$ cat src/rtl/arm_ctrl_pkg.sv
// Shared encodings for the multicycle control unit: FSM states, ALU operation codes and datapath mux selects.
// Pure declarations; no logic, no latency.
package arm_ctrl_pkg;

    typedef enum logic [3:0] {
        FETCH  = 4'd0,
        DECODE = 4'd1,
        MEMADR = 4'd2,
        MEMRD  = 4'd3,
        MEMWB  = 4'd4,
        MEMWR  = 4'd5,
        EXECR  = 4'd6,
        EXECI  = 4'd7,
        ALUWB  = 4'd8,
        MULWB  = 4'd9,
        FPEXEC = 4'd10,
        BRANCH = 4'd11,
        UNDEF  = 4'd12
    } state_t;

    localparam logic [3:0] ALU_ADD   = 4'b0000;
    localparam logic [3:0] ALU_SUB   = 4'b0001;
    localparam logic [3:0] ALU_AND   = 4'b0010;
    localparam logic [3:0] ALU_ORR   = 4'b0011;
    localparam logic [3:0] ALU_MUL   = 4'b0100;
    localparam logic [3:0] ALU_UMULL = 4'b0101;
    localparam logic [3:0] ALU_SMULL = 4'b0110;

    localparam logic [1:0] RES_ALUOUT    = 2'b00;
    localparam logic [1:0] RES_DATA      = 2'b01;
    localparam logic [1:0] RES_ALURESULT = 2'b10;
    localparam logic [1:0] RES_FPU       = 2'b11;

    localparam logic [1:0] SRCA_REG  = 2'b00;
    localparam logic [1:0] SRCA_PC   = 2'b01;
    localparam logic [1:0] SRCB_REG  = 2'b00;
    localparam logic [1:0] SRCB_IMM  = 2'b01;
    localparam logic [1:0] SRCB_FOUR = 2'b10;

    localparam logic ADR_PC     = 1'b0;
    localparam logic ADR_RESULT = 1'b1;

    // Multiply encodings hide inside the data-processing space: register form with 1001 in bits 7:4.
    function automatic logic is_mul_pattern(input logic [5:0] funct, input logic [3:0] instr_7_4);
        return !funct[5] && (instr_7_4 == 4'b1001);
    endfunction

endpackage

$ cat src/rtl/alu_decoder.sv
// Combinational ALU operation and flag-write decode for data-processing and multiply instructions.
// Zero latency; no flow control.
module alu_decoder
    import arm_ctrl_pkg::*;
(
    input  logic [5:0] i_funct,
    input  logic [2:0] i_instr_23_21,
    input  logic [3:0] i_instr_7_4,
    input  logic       i_alu_op,
    output logic [3:0] o_alu_control,
    output logic [1:0] o_flag_w
);

    logic w_mul;
    logic w_cmp;
    logic w_arith;
    logic w_unused;

    assign w_unused = i_instr_23_21[0];

    always_comb begin
        w_mul         = is_mul_pattern(i_funct, i_instr_7_4);
        w_cmp         = (i_funct[4:1] == 4'b1010);
        w_arith       = !w_mul && ((i_funct[4:1] == 4'b0100) || (i_funct[4:1] == 4'b0010) || w_cmp);
        o_alu_control = ALU_ADD;
        o_flag_w      = 2'b00;
        if (i_alu_op) begin
            // A multiply pattern overrides whatever command the Funct bits would otherwise spell.
            if (w_mul) begin
                if (i_instr_23_21[2]) o_alu_control = i_instr_23_21[1] ? ALU_SMULL : ALU_UMULL;
                else                  o_alu_control = ALU_MUL;
            end else begin
                case (i_funct[4:1])
                    4'b0100: o_alu_control = ALU_ADD;
                    4'b0010: o_alu_control = ALU_SUB;
                    4'b1010: o_alu_control = ALU_SUB;
                    4'b1100: o_alu_control = ALU_ORR;
                    4'b0000: o_alu_control = ALU_AND;
                    default: o_alu_control = ALU_ADD;
                endcase
            end
            o_flag_w[1] = i_funct[0] | w_cmp;
            o_flag_w[0] = o_flag_w[1] & w_arith;
        end
    end

endmodule

$ cat src/rtl/mc_control_fsm.sv
// Multicycle fetch/decode/execute/writeback sequencer driving every datapath control; 3-5 cycles per instruction.
// No backpressure: one state per clock, write enables gated by CondEx and forced low during reset.
module mc_control_fsm
    import arm_ctrl_pkg::*;
#(
    parameter state_t RESET_STATE = FETCH
)(
    input  logic        clk,
    input  logic        reset,
    input  logic [31:0] Instr,
    input  logic        CondEx,
    output logic        PCWrite,
    output logic        RegWrite,
    output logic        RegWrite2,
    output logic        MemWrite,
    output logic        IRWrite,
    output logic        AdrSrc,
    output logic [1:0]  RegSrc,
    output logic [1:0]  ALUSrcA,
    output logic [1:0]  ALUSrcB,
    output logic [1:0]  ResultSrc,
    output logic [1:0]  ImmSrc,
    output logic [3:0]  ALUControl,
    output logic        Half,
    output logic [1:0]  FlagW,
    output logic [3:0]  State
);

    state_t     r_state;
    state_t     w_next;
    logic [1:0] w_op;
    logic [5:0] w_funct;
    logic [3:0] w_rd;
    logic       w_mul;
    logic       w_next_pc, w_branch, w_reg_w, w_reg_w2, w_mem_w, w_ir_w;
    logic       w_adr_src, w_alu_op, w_half, w_mul_hold;
    logic [1:0] w_alu_src_a, w_alu_src_b, w_result_src, w_flag_w;
    logic [3:0] w_dec_alu_control, w_alu_control;
    logic       w_unused_instr;

    assign w_op           = Instr[27:26];
    assign w_funct        = Instr[25:20];
    assign w_rd           = Instr[15:12];
    assign w_mul          = (w_op == 2'b00) && is_mul_pattern(w_funct, Instr[7:4]);
    assign w_unused_instr = ^{Instr[31:28], Instr[19:16], Instr[11:8], Instr[3:0]};

    alu_decoder u_alu_decoder (
        .i_funct       (w_funct),
        .i_instr_23_21 (Instr[23:21]),
        .i_instr_7_4   (Instr[7:4]),
        .i_alu_op      (w_alu_op),
        .o_alu_control (w_dec_alu_control),
        .o_flag_w      (w_flag_w)
    );

    always_ff @(posedge clk) begin
        if (reset) r_state <= RESET_STATE;
        else       r_state <= w_next;
    end

    always_comb begin
        w_next       = FETCH;
        w_next_pc    = 1'b0;
        w_branch     = 1'b0;
        w_reg_w      = 1'b0;
        w_reg_w2     = 1'b0;
        w_mem_w      = 1'b0;
        w_ir_w       = 1'b0;
        w_adr_src    = ADR_PC;
        w_alu_op     = 1'b0;
        w_half       = 1'b0;
        w_mul_hold   = 1'b0;
        w_alu_src_a  = SRCA_REG;
        w_alu_src_b  = SRCB_REG;
        w_result_src = RES_ALUOUT;
        case (r_state)
            FETCH: begin
                w_ir_w       = 1'b1;
                w_next_pc    = 1'b1;
                w_alu_src_a  = SRCA_PC;
                w_alu_src_b  = SRCB_FOUR;
                w_result_src = RES_ALURESULT;
                w_next       = DECODE;
            end
            DECODE: begin
                w_alu_src_a  = SRCA_PC;
                w_alu_src_b  = SRCB_FOUR;
                w_result_src = RES_ALURESULT;
                case (w_op)
                    2'b01:   w_next = MEMADR;
                    2'b10:   w_next = BRANCH;
                    2'b11:   w_next = FPEXEC;
                    default: begin
                        if (w_funct[5])                        w_next = EXECI;
                        else if (w_mul && Instr[22:21] == 2'b11) w_next = UNDEF;
                        else                                   w_next = EXECR;
                    end
                endcase
            end
            MEMADR: begin
                w_alu_src_b = SRCB_IMM;
                w_next      = w_funct[0] ? MEMRD : MEMWR;
            end
            MEMRD: begin
                w_adr_src = ADR_RESULT;
                w_next    = MEMWB;
            end
            MEMWB: begin
                w_result_src = RES_DATA;
                w_reg_w      = 1'b1;
            end
            MEMWR: begin
                w_adr_src = ADR_RESULT;
                w_mem_w   = 1'b1;
            end
            EXECR, EXECI: begin
                w_alu_src_b = (r_state == EXECI) ? SRCB_IMM : SRCB_REG;
                w_alu_op    = 1'b1;
                w_next      = (w_mul && Instr[23]) ? MULWB : ALUWB;
            end
            ALUWB: w_reg_w = (w_funct[4:1] != 4'b1010);
            MULWB: begin
                w_reg_w    = 1'b1;
                w_reg_w2   = 1'b1;
                w_mul_hold = 1'b1;
            end
            FPEXEC: begin
                w_result_src = RES_FPU;
                w_half       = Instr[22];
                w_reg_w      = 1'b1;
            end
            BRANCH: begin
                w_alu_src_b  = SRCB_IMM;
                w_result_src = RES_ALURESULT;
                w_branch     = 1'b1;
            end
            default: w_next = FETCH;
        endcase
    end

    // The 64-bit product needs the multiplier opcode held through the second writeback cycle.
    assign w_alu_control = w_mul_hold ? (Instr[22] ? ALU_SMULL : ALU_UMULL) : w_dec_alu_control;

    always_comb begin
        PCWrite    = 1'b0;
        RegWrite   = 1'b0;
        RegWrite2  = 1'b0;
        MemWrite   = 1'b0;
        IRWrite    = 1'b0;
        AdrSrc     = 1'b0;
        RegSrc     = 2'b00;
        ALUSrcA    = 2'b00;
        ALUSrcB    = 2'b00;
        ResultSrc  = 2'b00;
        ImmSrc     = 2'b00;
        ALUControl = 4'b0000;
        Half       = 1'b0;
        FlagW      = 2'b00;
        State      = 4'd0;
        if (!reset) begin
            PCWrite    = w_next_pc | (w_branch & CondEx) | (w_reg_w & CondEx & (w_rd == 4'd15));
            RegWrite   = w_reg_w & CondEx;
            RegWrite2  = w_reg_w2 & CondEx;
            MemWrite   = w_mem_w & CondEx;
            IRWrite    = w_ir_w;
            AdrSrc     = w_adr_src;
            RegSrc     = {(w_op == 2'b01) && !w_funct[0], (w_op == 2'b10)};
            ALUSrcA    = w_alu_src_a;
            ALUSrcB    = w_alu_src_b;
            ResultSrc  = w_result_src;
            ImmSrc     = w_op;
            ALUControl = w_alu_control;
            Half       = w_half;
            FlagW      = w_flag_w;
            State      = r_state;
        end
    end

endmodule

$ cat config.mk
export PLATFORM = asap7
export DESIGN_NAME = mc_control_fsm
export DESIGN_NICKNAME = d
export VERILOG_FILES = /design/src/rtl/arm_ctrl_pkg.sv /design/src/rtl/alu_decoder.sv /design/src/rtl/mc_control_fsm.sv
export SDC_FILE = /design/constraint.sdc
export NUM_CORES = 1
export LEC_CHECK = 0
export BUFFER_PORTS_ARGS = -buffer_cell BUFx3_ASAP7_75t_R
export CAP_MARGIN = 30
export CORE_ASPECT_RATIO = 1.25
export CORE_UTILIZATION = 45
export CORNER = TC
export CTS_CLUSTER_DIAMETER = 30
export DETAILED_ROUTE_END_ITERATION = 10
export PLACE_DENSITY = 0.87
export SLEW_MARGIN = 20
export SYNTH_ARGS = -nofsm -noshare
export SYNTH_HDL_FRONTEND = slang
export SYNTH_SLANG_ARGS = --single-unit
$ cat constraint.sdc
# times in ps, capacitances in fF
create_clock -name clk -period 430 [get_ports clk]
set_input_delay 86 -clock clk [delete_from_list [all_inputs] [get_ports clk]]
set_output_delay 86 -clock clk [all_outputs]
set_load 10 [all_outputs]
==> results.tsv, run 1 <==
stage	metric	value	unit
drt	Routed WL	275	um
drt	TritonRoute pass-1 iters	2	
worst_setup_path	Worst Path Max Fanout	12	
worst_setup_path	Crit Path Category	reg -> out	
placed_design	port bufs	43	
sta	Max-slew headroom	0.6983	
drt	M4 WL	25	um
sta	fin. max-slew vios	0	
sta	unrepaired setup endpoints after global routing	no	
drt	total number of vias	1073	
clock_network	hold buffer count at cts	0	
cells_and_area	Area Growth Syn to Fin	41.25	%
drt	post-route ant nets	0	
clock_network	Root Driver	BUFx2	
clock_network	TritonCTS clock tree	done	
clock_network	Num CTS Buffers	3	
die	die area	47.31	sq um
cells_and_area	Largest Register	r_state	
synthesis	Synth cell types	30	
pwr	Max rail drop VDD	1.528	mV
drt	wire length on M2	88	um
cells_and_area	n_diodes	0	
drt	wire length per cell	1.495	um
clock_network	H-tree levels	1	
global_routing	first-pass GRT wire length	456	um
sta	worst hold slack	81.39	ps
die	Initial Utilization	0.4816	
cells_and_area	share of cells above drive strength 1	0.5616	
clock_network	post-cts resize count	0	
cells_and_area	final core utilization	0.6803	
placed_design	half-perimeter wire length after placement	236.7	um
die	Die X-Extent	6.355	um
clock_network	Clk Latency, worst-skew pair	35	ps
synthesis	yosys warns	1	
sta	Final TNS setup	0	ps
flow_run	Max-Cap Viols	0	
clock_network	clock-pin slew on the worst setup and hold paths	10	ps
synthesis	Syn Inst Count	106	
cells_and_area	number of flip-flops in the largest register	4	
clock_network	clock tree buffer depth	2	
drt	number of remaining DRC errors	0	
worst_setup_path	CP startpoint kind	flip-flop	
worst_setup_path	worst path required time	344	ps
sta	Fmax achieved	2.622	GHz
clock_network	clock sink count	4	
drt	routed wl M3	141	um
cells_and_area	Largest regs	r_state x4	
global_routing	GR Util All Layers	0.07293	
global_routing	Congestion Overflow GR	0	
clock_network	Post-CTS Setup Repair Bufs	0	
sta	endpoints failing setup	0	
min_path	Worst Hold Class	in -> reg	
sta	Worst-Margin Slew	96.56	ps
sta	shortest period the worst path allows	381.4	ps
pwr	leakage	0.01547	uW
worst_setup_path	crit path DAT	295	ps
cells_and_area	nets	183	
synthesis	register area share after synthesis	0.1093	
die	core outline area	22.16	sq um
synthesis	Syn Area/Cell	0.1007	sq um
pwr	Tot Pwr	78.25	uW
synthesis	register bit count reported by yosys	4	
outcome	outcome	finished, final reports clean	
sta	final clock skew	1.367	ps
placed_design	GPL Wtd Cong	0.5100	
drt	Via density	5.832	
worst_setup_path	crit end category	output pin	
global_routing	largest net degree at the start of global routing	13	
die	std cell rows	19	
sta	Final Cycle Share	0.8869	
global_routing	vias in the first global route	1082	
drt	DRT iter0 DRCs	9	
die	Die H	7.444	um
pwr	PD cells	5191	nW/um^2
synthesis	Post-Syn Area	10.67	sq um
die	IO Pins	62	
sta	Final Hold Viols	0	
[final timing paths]
path | from | end | slack, ps | cells past startpoint
worst min-delay path | Instr[20] | r_state[2]$_SDFF_PP0_ | 81 | 3
worst max register to register | r_state[3]$_SDFF_PP0_ | r_state[3]$_SDFF_PP0_ | 189 | 5
worst min register to register | r_state[0]$_SDFF_PP0_ | r_state[2]$_SDFF_PP0_ | 100 | 2
worst max-delay path | r_state[0]$_SDFF_PP0_ | PCWrite | 49 | 6
[cell type report]
type                            count  area [sq um]
Inverter                           15        0.7144
Timing Repair Buffer               46         4.024
Tap cell                           38         1.108
Tie cell                            2       0.08748
Sequential cell                     4         1.166
Clock buffer                        3        0.2187
Multi-Input combinational cell     76         7.757
Fill cell                         158         7.086
[cells by family after synthesis]
logic type,after synthesis,synth area share
buffers and inverters,25,0.1598
XOR/XNOR,3,0.04508
AO/OA/AOI/OAI,24,0.2500
flip-flops,4,0.1093
AND/OR/NAND/NOR,49,0.4317
other,1,0.004098
[critical path, cell delays in order (launching register included)]
cell and delay [ps]:
DFFHQNx1 89, INVx1 36, AND3x1 24, OA21x2 23, OA21x2 24, AO32x1 30
BUFx3 29
[synth_stat cells]
library cell | count | area, sq um
XOR2x2 | 3 | 0.4811
TIELOx1 | 1 | 0.04374
AO33x2 | 1 | 0.1458
AOI21x1 | 1 | 0.1166
NOR2x1 | 11 | 0.9623
AND3x1 | 10 | 0.8748
OAI22x1 | 1 | 0.1458
OR3x1 | 1 | 0.08748
NOR2x2 | 1 | 0.1458
AO32x1 | 3 | 0.3499
AND4x1 | 5 | 0.5103
INVx1 | 13 | 0.5686
AND2x4 | 1 | 0.1458
OR5x1 | 1 | 0.1166
INVx3 | 2 | 0.1458
OA211x2 | 4 | 0.4666
BUFx3 | 3 | 0.2624
AND5x1 | 1 | 0.1166
AOI221x1 | 1 | 0.2041
AO21x1 | 6 | 0.5249
OR4x1 | 2 | 0.2041
DFFHQNx1 | 4 | 1.166
BUFx6f | 3 | 0.4374
AND2x2 | 11 | 0.9623
NAND2x1 | 2 | 0.1750
OA21x2 | 7 | 0.7144
OR3x2 | 1 | 0.1021
BUFx2 | 4 | 0.2916
AND4x2 | 1 | 0.1166
OR2x2 | 1 | 0.08748
[cells in the final DEF, fill, tap and decap left out, drive strengths merged, types with 3 or more instances in the layout]
cell / synthesis / final
AND2: 12 / 12
AND4: 6 / 6
BUF: 10 / 49
AO21: 6 / 6
AND3: 10 / 10
INV: 15 / 15
AO32: 3 / 3
NOR2: 12 / 12
OA211: 4 / 4
DFFHQN: 4 / 4
XOR2: 3 / 3
OA21: 7 / 7
[metal layers]
metal  up-vias  GRT usage  share of wire
M3          70     0.1592           0.51
M5           0    0.04485          0.065
M2         537     0.1238           0.32
M6           0          0              0
M4          22    0.02526          0.091
M7           -          0              0
M1         444          -              -
[power breakdown]
group / internal (uW) / total (uW) / switching (uW) / leakage [uW]
combinational: 20.6 / 49.8 / 29.2 / 0.0144
clock: 7.01 / 11.7 / 4.67 / 0.000205
sequential: 13.0 / 16.7 / 3.70 / 0.000898
total: 40.7 / 78.3 / 37.5 / 0.0155
[metrics by stage]
step / instances / worst slack, ps / instance area (sq um)
6_report: 184 / 48.65 / 15.08
5_1_grt: 184 / 38.86 / 15.08
4_1_cts: 184 / 48.81 / 15.08
3_5_place_dp: 181 / 88.06 / 14.86
3_3_place_gp: 181 / 87.90 / 14.86
2_1_floorplan: 107 / 71.53 / 10.72
(Power assumes the default switching activity.)
==> run 2, diff against run 1 <==
CORE_MARGIN = 1.2   (was unset)
PLACE_DENSITY = 0.86   (was 0.87)
==> run 2 against run 1 <==
Sequential power about the same. Final cell count unchanged. Wire length up 1.8%. Register-to-register slack better by 8 ps. Clock power down 3%. Setup slack better by 0.71 ps.
==> results.tsv, run 2 (synthesis gave the netlist of run 1 again) <==
stage	metric	value	unit	change
worst_setup_path	CP startpoint kind	flip-flop		
sta	Final Cycle Share	0.8852		-0.001660
sta	endpoints failing setup	0		unchanged
cells_and_area	most common cell after layout, fill and taps aside	BUFx3		
global_routing	GR Util All Layers	0.06817		-0.004760
drt	Routed WL	280	um	+1.8%
flow_run	Max-Cap Viols	0		unchanged
global_routing	vias in the first global route	1079		-0.28%
clock_network	clock tree buffer depth	2		unchanged
cells_and_area	fill count	149		-5.7%
cells_and_area	nets	183		unchanged
pwr	leakage	0.01547	uW	unchanged
global_routing	first-pass GRT wire length	466	um	+2.2%
cells_and_area	number of flip-flops in the largest register	4		unchanged
cells_and_area	commonest non-fill, non-tap cells in the layout	46 x BUFx3, 13 x INVx1, 11 x AND2x2, 11 x NOR2x1, 10 x AND3x1		
clock_network	clock sink count	4		unchanged
clock_network	clock-pin slew on the worst setup and hold paths	10	ps	about the same
sta	Fmax achieved	2.627	GHz	+0.19%
worst_setup_path	Worst Path Max Fanout	12		unchanged
drt	total number of vias	1085		+1.1%
cells_and_area	n_diodes	0		unchanged
min_path	Worst Hold Class	in -> reg		
drt	wire length on M2	90	um	+2.3%
sta	Max-slew headroom	0.6907		-0.007580
clock_network	Post-CTS Setup Repair Bufs	0		unchanged
die	core outline area	21.88	sq um	-1.2%
die	die area	52.99	sq um	+12%
drt	TritonRoute pass-1 iters	4		+2
drt	post-route ant nets	0		unchanged
drt	number of remaining DRC errors	0		unchanged
sta	shortest period the worst path allows	380.6	ps	-0.7139 ps
die	Initial Utilization	0.4877		+0.006096
placed_design	GPL Wtd Cong	0.4802		-5.8%
cells_and_area	Sequential Area	1.166	sq um	unchanged
drt	routed wl M3	130	um	-7.8%
clock_network	TritonCTS clock tree	done		
drt	wire length per cell	1.522	um	+1.8%
outcome	outcome	finished, final reports clean		
clock_network	Root Driver	BUFx2		
worst_setup_path	crit end category	output pin		
cells_and_area	share of cells above drive strength 1	0.5616		unchanged
sta	unrepaired setup endpoints after global routing	no		
global_routing	largest net degree at the start of global routing	13		unchanged
worst_setup_path	crit path DAT	295	ps	about the same
clock_network	H-tree levels	1		unchanged
placed_design	port bufs	43		unchanged
sta	Final Hold Viols	0		unchanged
drt	Via density	5.897		+1.1%
clock_network	post-cts resize count	0		unchanged
global_routing	Congestion Overflow GR	0		unchanged
worst_setup_path	worst path required time	344	ps	about the same
placed_design	placed cell count	181		unchanged
pwr	Max rail drop VDD	1.744	mV	+14%
die	IO Pins	62		unchanged
clock_network	Num CTS Buffers	3		unchanged
drt	M4 WL	42	um	+68%
sta	fin. max-slew vios	0		unchanged
cells_and_area	non-filler cells, final	184		unchanged
worst_setup_path	Crit Path Category	reg -> out		
sta	Final TNS setup	0	ps	unchanged
sta	Worst-Margin Slew	98.98	ps	+2.426 ps
cells_and_area	Largest regs	r_state x4		
sta	final clock skew	1.094	ps	-0.2732 ps
cells_and_area	Largest Register	r_state		
cells_and_area	Area Growth Syn to Fin	41.25	%	unchanged
clock_network	Clk Latency, worst-skew pair	34	ps	about the same
pwr	PD cells	5165	nW/um^2	-0.49%
cells_and_area	area of the multi-input gates	7.757	sq um	unchanged
placed_design	half-perimeter wire length after placement	242.5	um	+2.5%
die	Die X-Extent	6.755	um	+6.3%
die	Die H	7.844	um	+5.4%
drt	DRT iter0 DRCs	32		+23
clock_network	hold buffer count at cts	0		unchanged
die	std cell rows	19		unchanged
-- run 2: cell counts in the layout (fill, tap and decap cells not counted) --
Identical to the previous run, type by type.
-- run 2: final timing paths --
path,from,endpoint,slack [ps],cells after the start
max reg2reg,r_state[2]$_SDFF_PP0_,r_state[3]$_SDFF_PP0_,197,5
min reg2reg,r_state[0]$_SDFF_PP0_,r_state[2]$_SDFF_PP0_,102,2
max,r_state[0]$_SDFF_PP0_,PCWrite,49,6
min,Instr[20],r_state[2]$_SDFF_PP0_,82,3
-- run 2: layer usage --
layer | track usage | part of all wire
M5 | 0.02475 | 0.057
M2 | 0.1335 | 0.32
M4 | 0.03477 | 0.15
M7 | 0 | 0
M3 | 0.1397 | 0.46
M6 | 0 | 0
-- run 2: power by group --
group | total [uW] | leakage [uW] | internal (uW) | switching [uW]
clock network | 11.3 | 0.000205 | 7.01 | 4.25
logic | 50.0 | 0.0144 | 20.6 | 29.4
registers | 16.6 | 0.000898 | 13.1 | 3.52
total | 77.9 | 0.0155 | 40.7 | 37.2
-- run 2: cell type report --
class                   instances  share of cell area
multi-input cells              76              0.5145
clock buffers                   3             0.01451
repair buffers                 46              0.2669
inverters                      15             0.04739
tie cells                       2            0.005803
flip-flops and latches          4             0.07737
well taps                      38             0.07350
-- run 2: per-stage QoR --
| stage | util | cell area (sq um) | setup WS, ps | hold WS (ps) | power, uW |
|---|---|---|---|---|---|
| 6_report | 0.6889 | 15.08 | 49.36 | 81.78 | 77.87 |
| 5_1_grt | 0.6889 | 15.08 | 38.82 | 81.74 | 80.65 |
| 4_1_cts | 0.6889 | 15.08 | 50.53 | 81.78 | 78.15 |
| 3_5_place_dp | 0.6789 | 14.86 | 87.80 | 101.1 | 66.98 |
| 3_3_place_gp | 0.6789 | 14.86 | 88.83 | 100.1 | 66.57 |
| 2_1_floorplan | - | 10.72 | 71.53 | 87.43 | 56.42 |
-- run 2: critical path: stages, from the launching register on --
cell      delay (ps)
DFFHQNx1          90
INVx1             37
AND3x1            24
OA21x2            23
OA21x2            24
AO32x1            30
BUFx3             30
==> run 3, diff against run 2 <==
CELL_PAD_IN_SITES_DETAIL_PLACEMENT = 0   (was unset)
CELL_PAD_IN_SITES_GLOBAL_PLACEMENT = 1   (was unset)
CORE_MARGIN = unset   (was 1.2)
CORE_UTILIZATION = 31   (was 45)
PLACE_DENSITY = unset   (was 0.86)
PLACE_DENSITY_LB_ADDON = 0.1   (was unset)
SLEW_MARGIN = 30   (was 20)
==> run 3 against run 2 <==
Register-to-register slack worse by 12 ps. Setup slack worse by 5.7 ps. Critical endpoint is now FlagW[0]. First-iteration DRC count down 41%. Global-route usage down 0.87 points. Wire length up 3.2%. Combinational power down 3%. Fmax down 1.5%. Via count down 3.0%. Final cell count up 4.9%. Sequential power up 5%. Total power down 0.54%.
==> results.tsv, run 3 (synthesis gave the netlist of run 1 again) <==
stage	metric	value	unit	change
outcome	outcome	finished, final reports clean		
clock_network	Post-CTS Setup Repair Bufs	0		unchanged
worst_setup_path	crit path DAT	300	ps	+6 ps
sta	Final Hold Viols	0		unchanged
cells_and_area	commonest non-fill, non-tap cells in the layout	45 x BUFx3, 13 x INVx1, 11 x AND2x2, 11 x NOR2x1, 10 x AND3x1		
drt	TritonRoute pass-1 iters	2		-2
clock_network	clock sink count	4		unchanged
die	core outline area	33.59	sq um	+53%
worst_setup_path	cells along the critical path	OR3x2, NOR2x2, OA21x2, AND4x2, BUFx3		
placed_design	half-perimeter wire length after placement	249.5	um	+2.9%
cells_and_area	Largest regs	r_state x4		
clock_network	Num CTS Buffers	3		unchanged
sta	unrepaired setup endpoints after global routing	no		
sta	shortest period the worst path allows	386.3	ps	+5.651 ps
worst_setup_path	CP max stage cell	DFFHQNx1		
drt	Routed WL	289	um	+3.2%
flow_run	Max-Cap Viols	0		unchanged
die	Initial Utilization	0.3177		-0.1700
clock_network	H-tree levels	1		unchanged
pwr	leakage	0.01531	uW	-1.0%
die	die area	62.04	sq um	+17%
sta	endpoints failing setup	0		unchanged
clock_network	post-cts resize count	0		unchanged
drt	post-route ant nets	0		unchanged
cells_and_area	non-filler cells, final	193		+4.9%
clock_network	clock tree buffer depth	2		unchanged
placed_design	port bufs	43		unchanged
clock_network	hold buffer count at cts	0		unchanged
global_routing	first-pass GRT wire length	482	um	+3.4%
global_routing	largest net degree at the start of global routing	15		+2
sta	Final TNS setup	0	ps	unchanged
cells_and_area	nets	182		-0.55%
worst_setup_path	Crit Path Category	reg -> out		
die	Die X-Extent	7.248	um	+7.3%
sta	Fmax achieved	2.589	GHz	-1.5%
cells_and_area	n_diodes	0		unchanged
cells_and_area	Area Growth Syn to Fin	43.16	%	
drt	M4 WL	32	um	-24%
worst_setup_path	CP max stage delay	95	ps	+5 ps
pwr	Max rail drop VDD	1.501	mV	-14%
global_routing	GR Util All Layers	0.05949		-0.008679
drt	wire length per cell	1.497	um	-1.6%
pwr	PD cells	5068	nW/um^2	-1.9%
die	std cell rows	24		+5
clock_network	clock-pin slew on the worst setup and hold paths	9	ps	about the same
sta	fin. max-slew vios	0		unchanged
global_routing	vias in the first global route	1085		+0.56%
placed_design	placed cell count	190		+5.0%
clock_network	Clk Latency, worst-skew pair	34	ps	about the same
worst_setup_path	worst path required time	344	ps	about the same
placed_design	GPL Wtd Cong	0.4949		+3.1%
worst_setup_path	CP startpoint kind	flip-flop		
drt	routed wl M3	145	um	+12%
clock_network	Root Driver	BUFx2		
sta	Worst-Margin Slew	122.6	ps	+23.64 ps
worst_setup_path	crit end category	output pin		
worst_setup_path	Worst Path Max Fanout	14		+2
drt	Via density	5.451		-7.6%
cells_and_area	most common cell after layout, fill and taps aside	BUFx3		
worst_setup_path	Critical path buffers and inverters	1		-1
drt	wire length on M2	89	um	-1.1%
sta	Final Cycle Share	0.8984		+0.01314
sta	final clock skew	1.139	ps	+0.04498 ps
clock_network	TritonCTS clock tree	done		
drt	DRT iter0 DRCs	19		-41%
cells_and_area	number of flip-flops in the largest register	4		unchanged
die	IO Pins	62		unchanged
global_routing	Congestion Overflow GR	0		unchanged
sta	Max-slew headroom	0.6168		-0.07388
drt	number of remaining DRC errors	0		unchanged
cells_and_area	share of cells above drive strength 1	0.5586		-0.003023
drt	total number of vias	1052		-3.0%
die	Die H	8.560	um	+9.1%
cells_and_area	Largest Register	r_state		
min_path	Worst Hold Class	in -> reg		
worst_setup_path	Crit path max-delay family	simple AND/OR/NAND/NOR gates		
## run 3: final cells by class
type / count / area [sq um]
fill: 203 / 18.31
multi-input combinational: 76 / 7.757
timing repair buffer: 45 / 3.937
tap: 48 / 1.400
sequential: 4 / 1.166
inverter: 15 / 0.7144
clock buffer: 3 / 0.2187
tie: 2 / 0.08748
## run 3: metal layers
layer / share of wire / global-route usage / up-vias
M7: 0 / 0 / -
M6: 0 / 0 / 0
M5: 0.076 / 0.03525 / 0
M4: 0.11 / 0.01727 / 29
M3: 0.50 / 0.1229 / 72
M2: 0.31 / 0.1120 / 509
M1: - / - / 442
## run 3: report_power, final
part	internal, uW	total (uW)	switching, uW
logic	20.3	48.7	28.4
clock network	7.00	11.3	4.25
registers	13.1	17.5	4.41
## run 3: final timing paths
path	from	to	slack, ps	cells after the start
worst max-delay path	r_state[1]$_SDFF_PP0_	FlagW[0]	44	5
worst max register to register	r_state[1]$_SDFF_PP0_	r_state[0]$_SDFF_PP0_	185	4
worst min register to register	r_state[0]$_SDFF_PP0_	r_state[2]$_SDFF_PP0_	104	2
worst min-delay path	Instr[20]	r_state[2]$_SDFF_PP0_	82	3
## run 3: tightest hold or removal path, stage by stage
cell     delay, ps
BUFx3           16
OAI22x1          8
AND2x2          18
## run 3: metrics by stage
step	util	setup slack, ps	hold slack, ps	power (uW)	area (sq um)
3_3_place_gp	0.4484	82.58	102.2	66.58	15.06
6_report	0.4549	43.71	82.21	77.45	15.28
5_1_grt	0.4549	34.06	81.70	80.26	15.28
3_5_place_dp	0.4484	82.42	103.2	66.66	15.06
2_1_floorplan	-	71.53	87.43	56.42	10.72
4_1_cts	0.4549	44.29	82.06	77.88	15.28
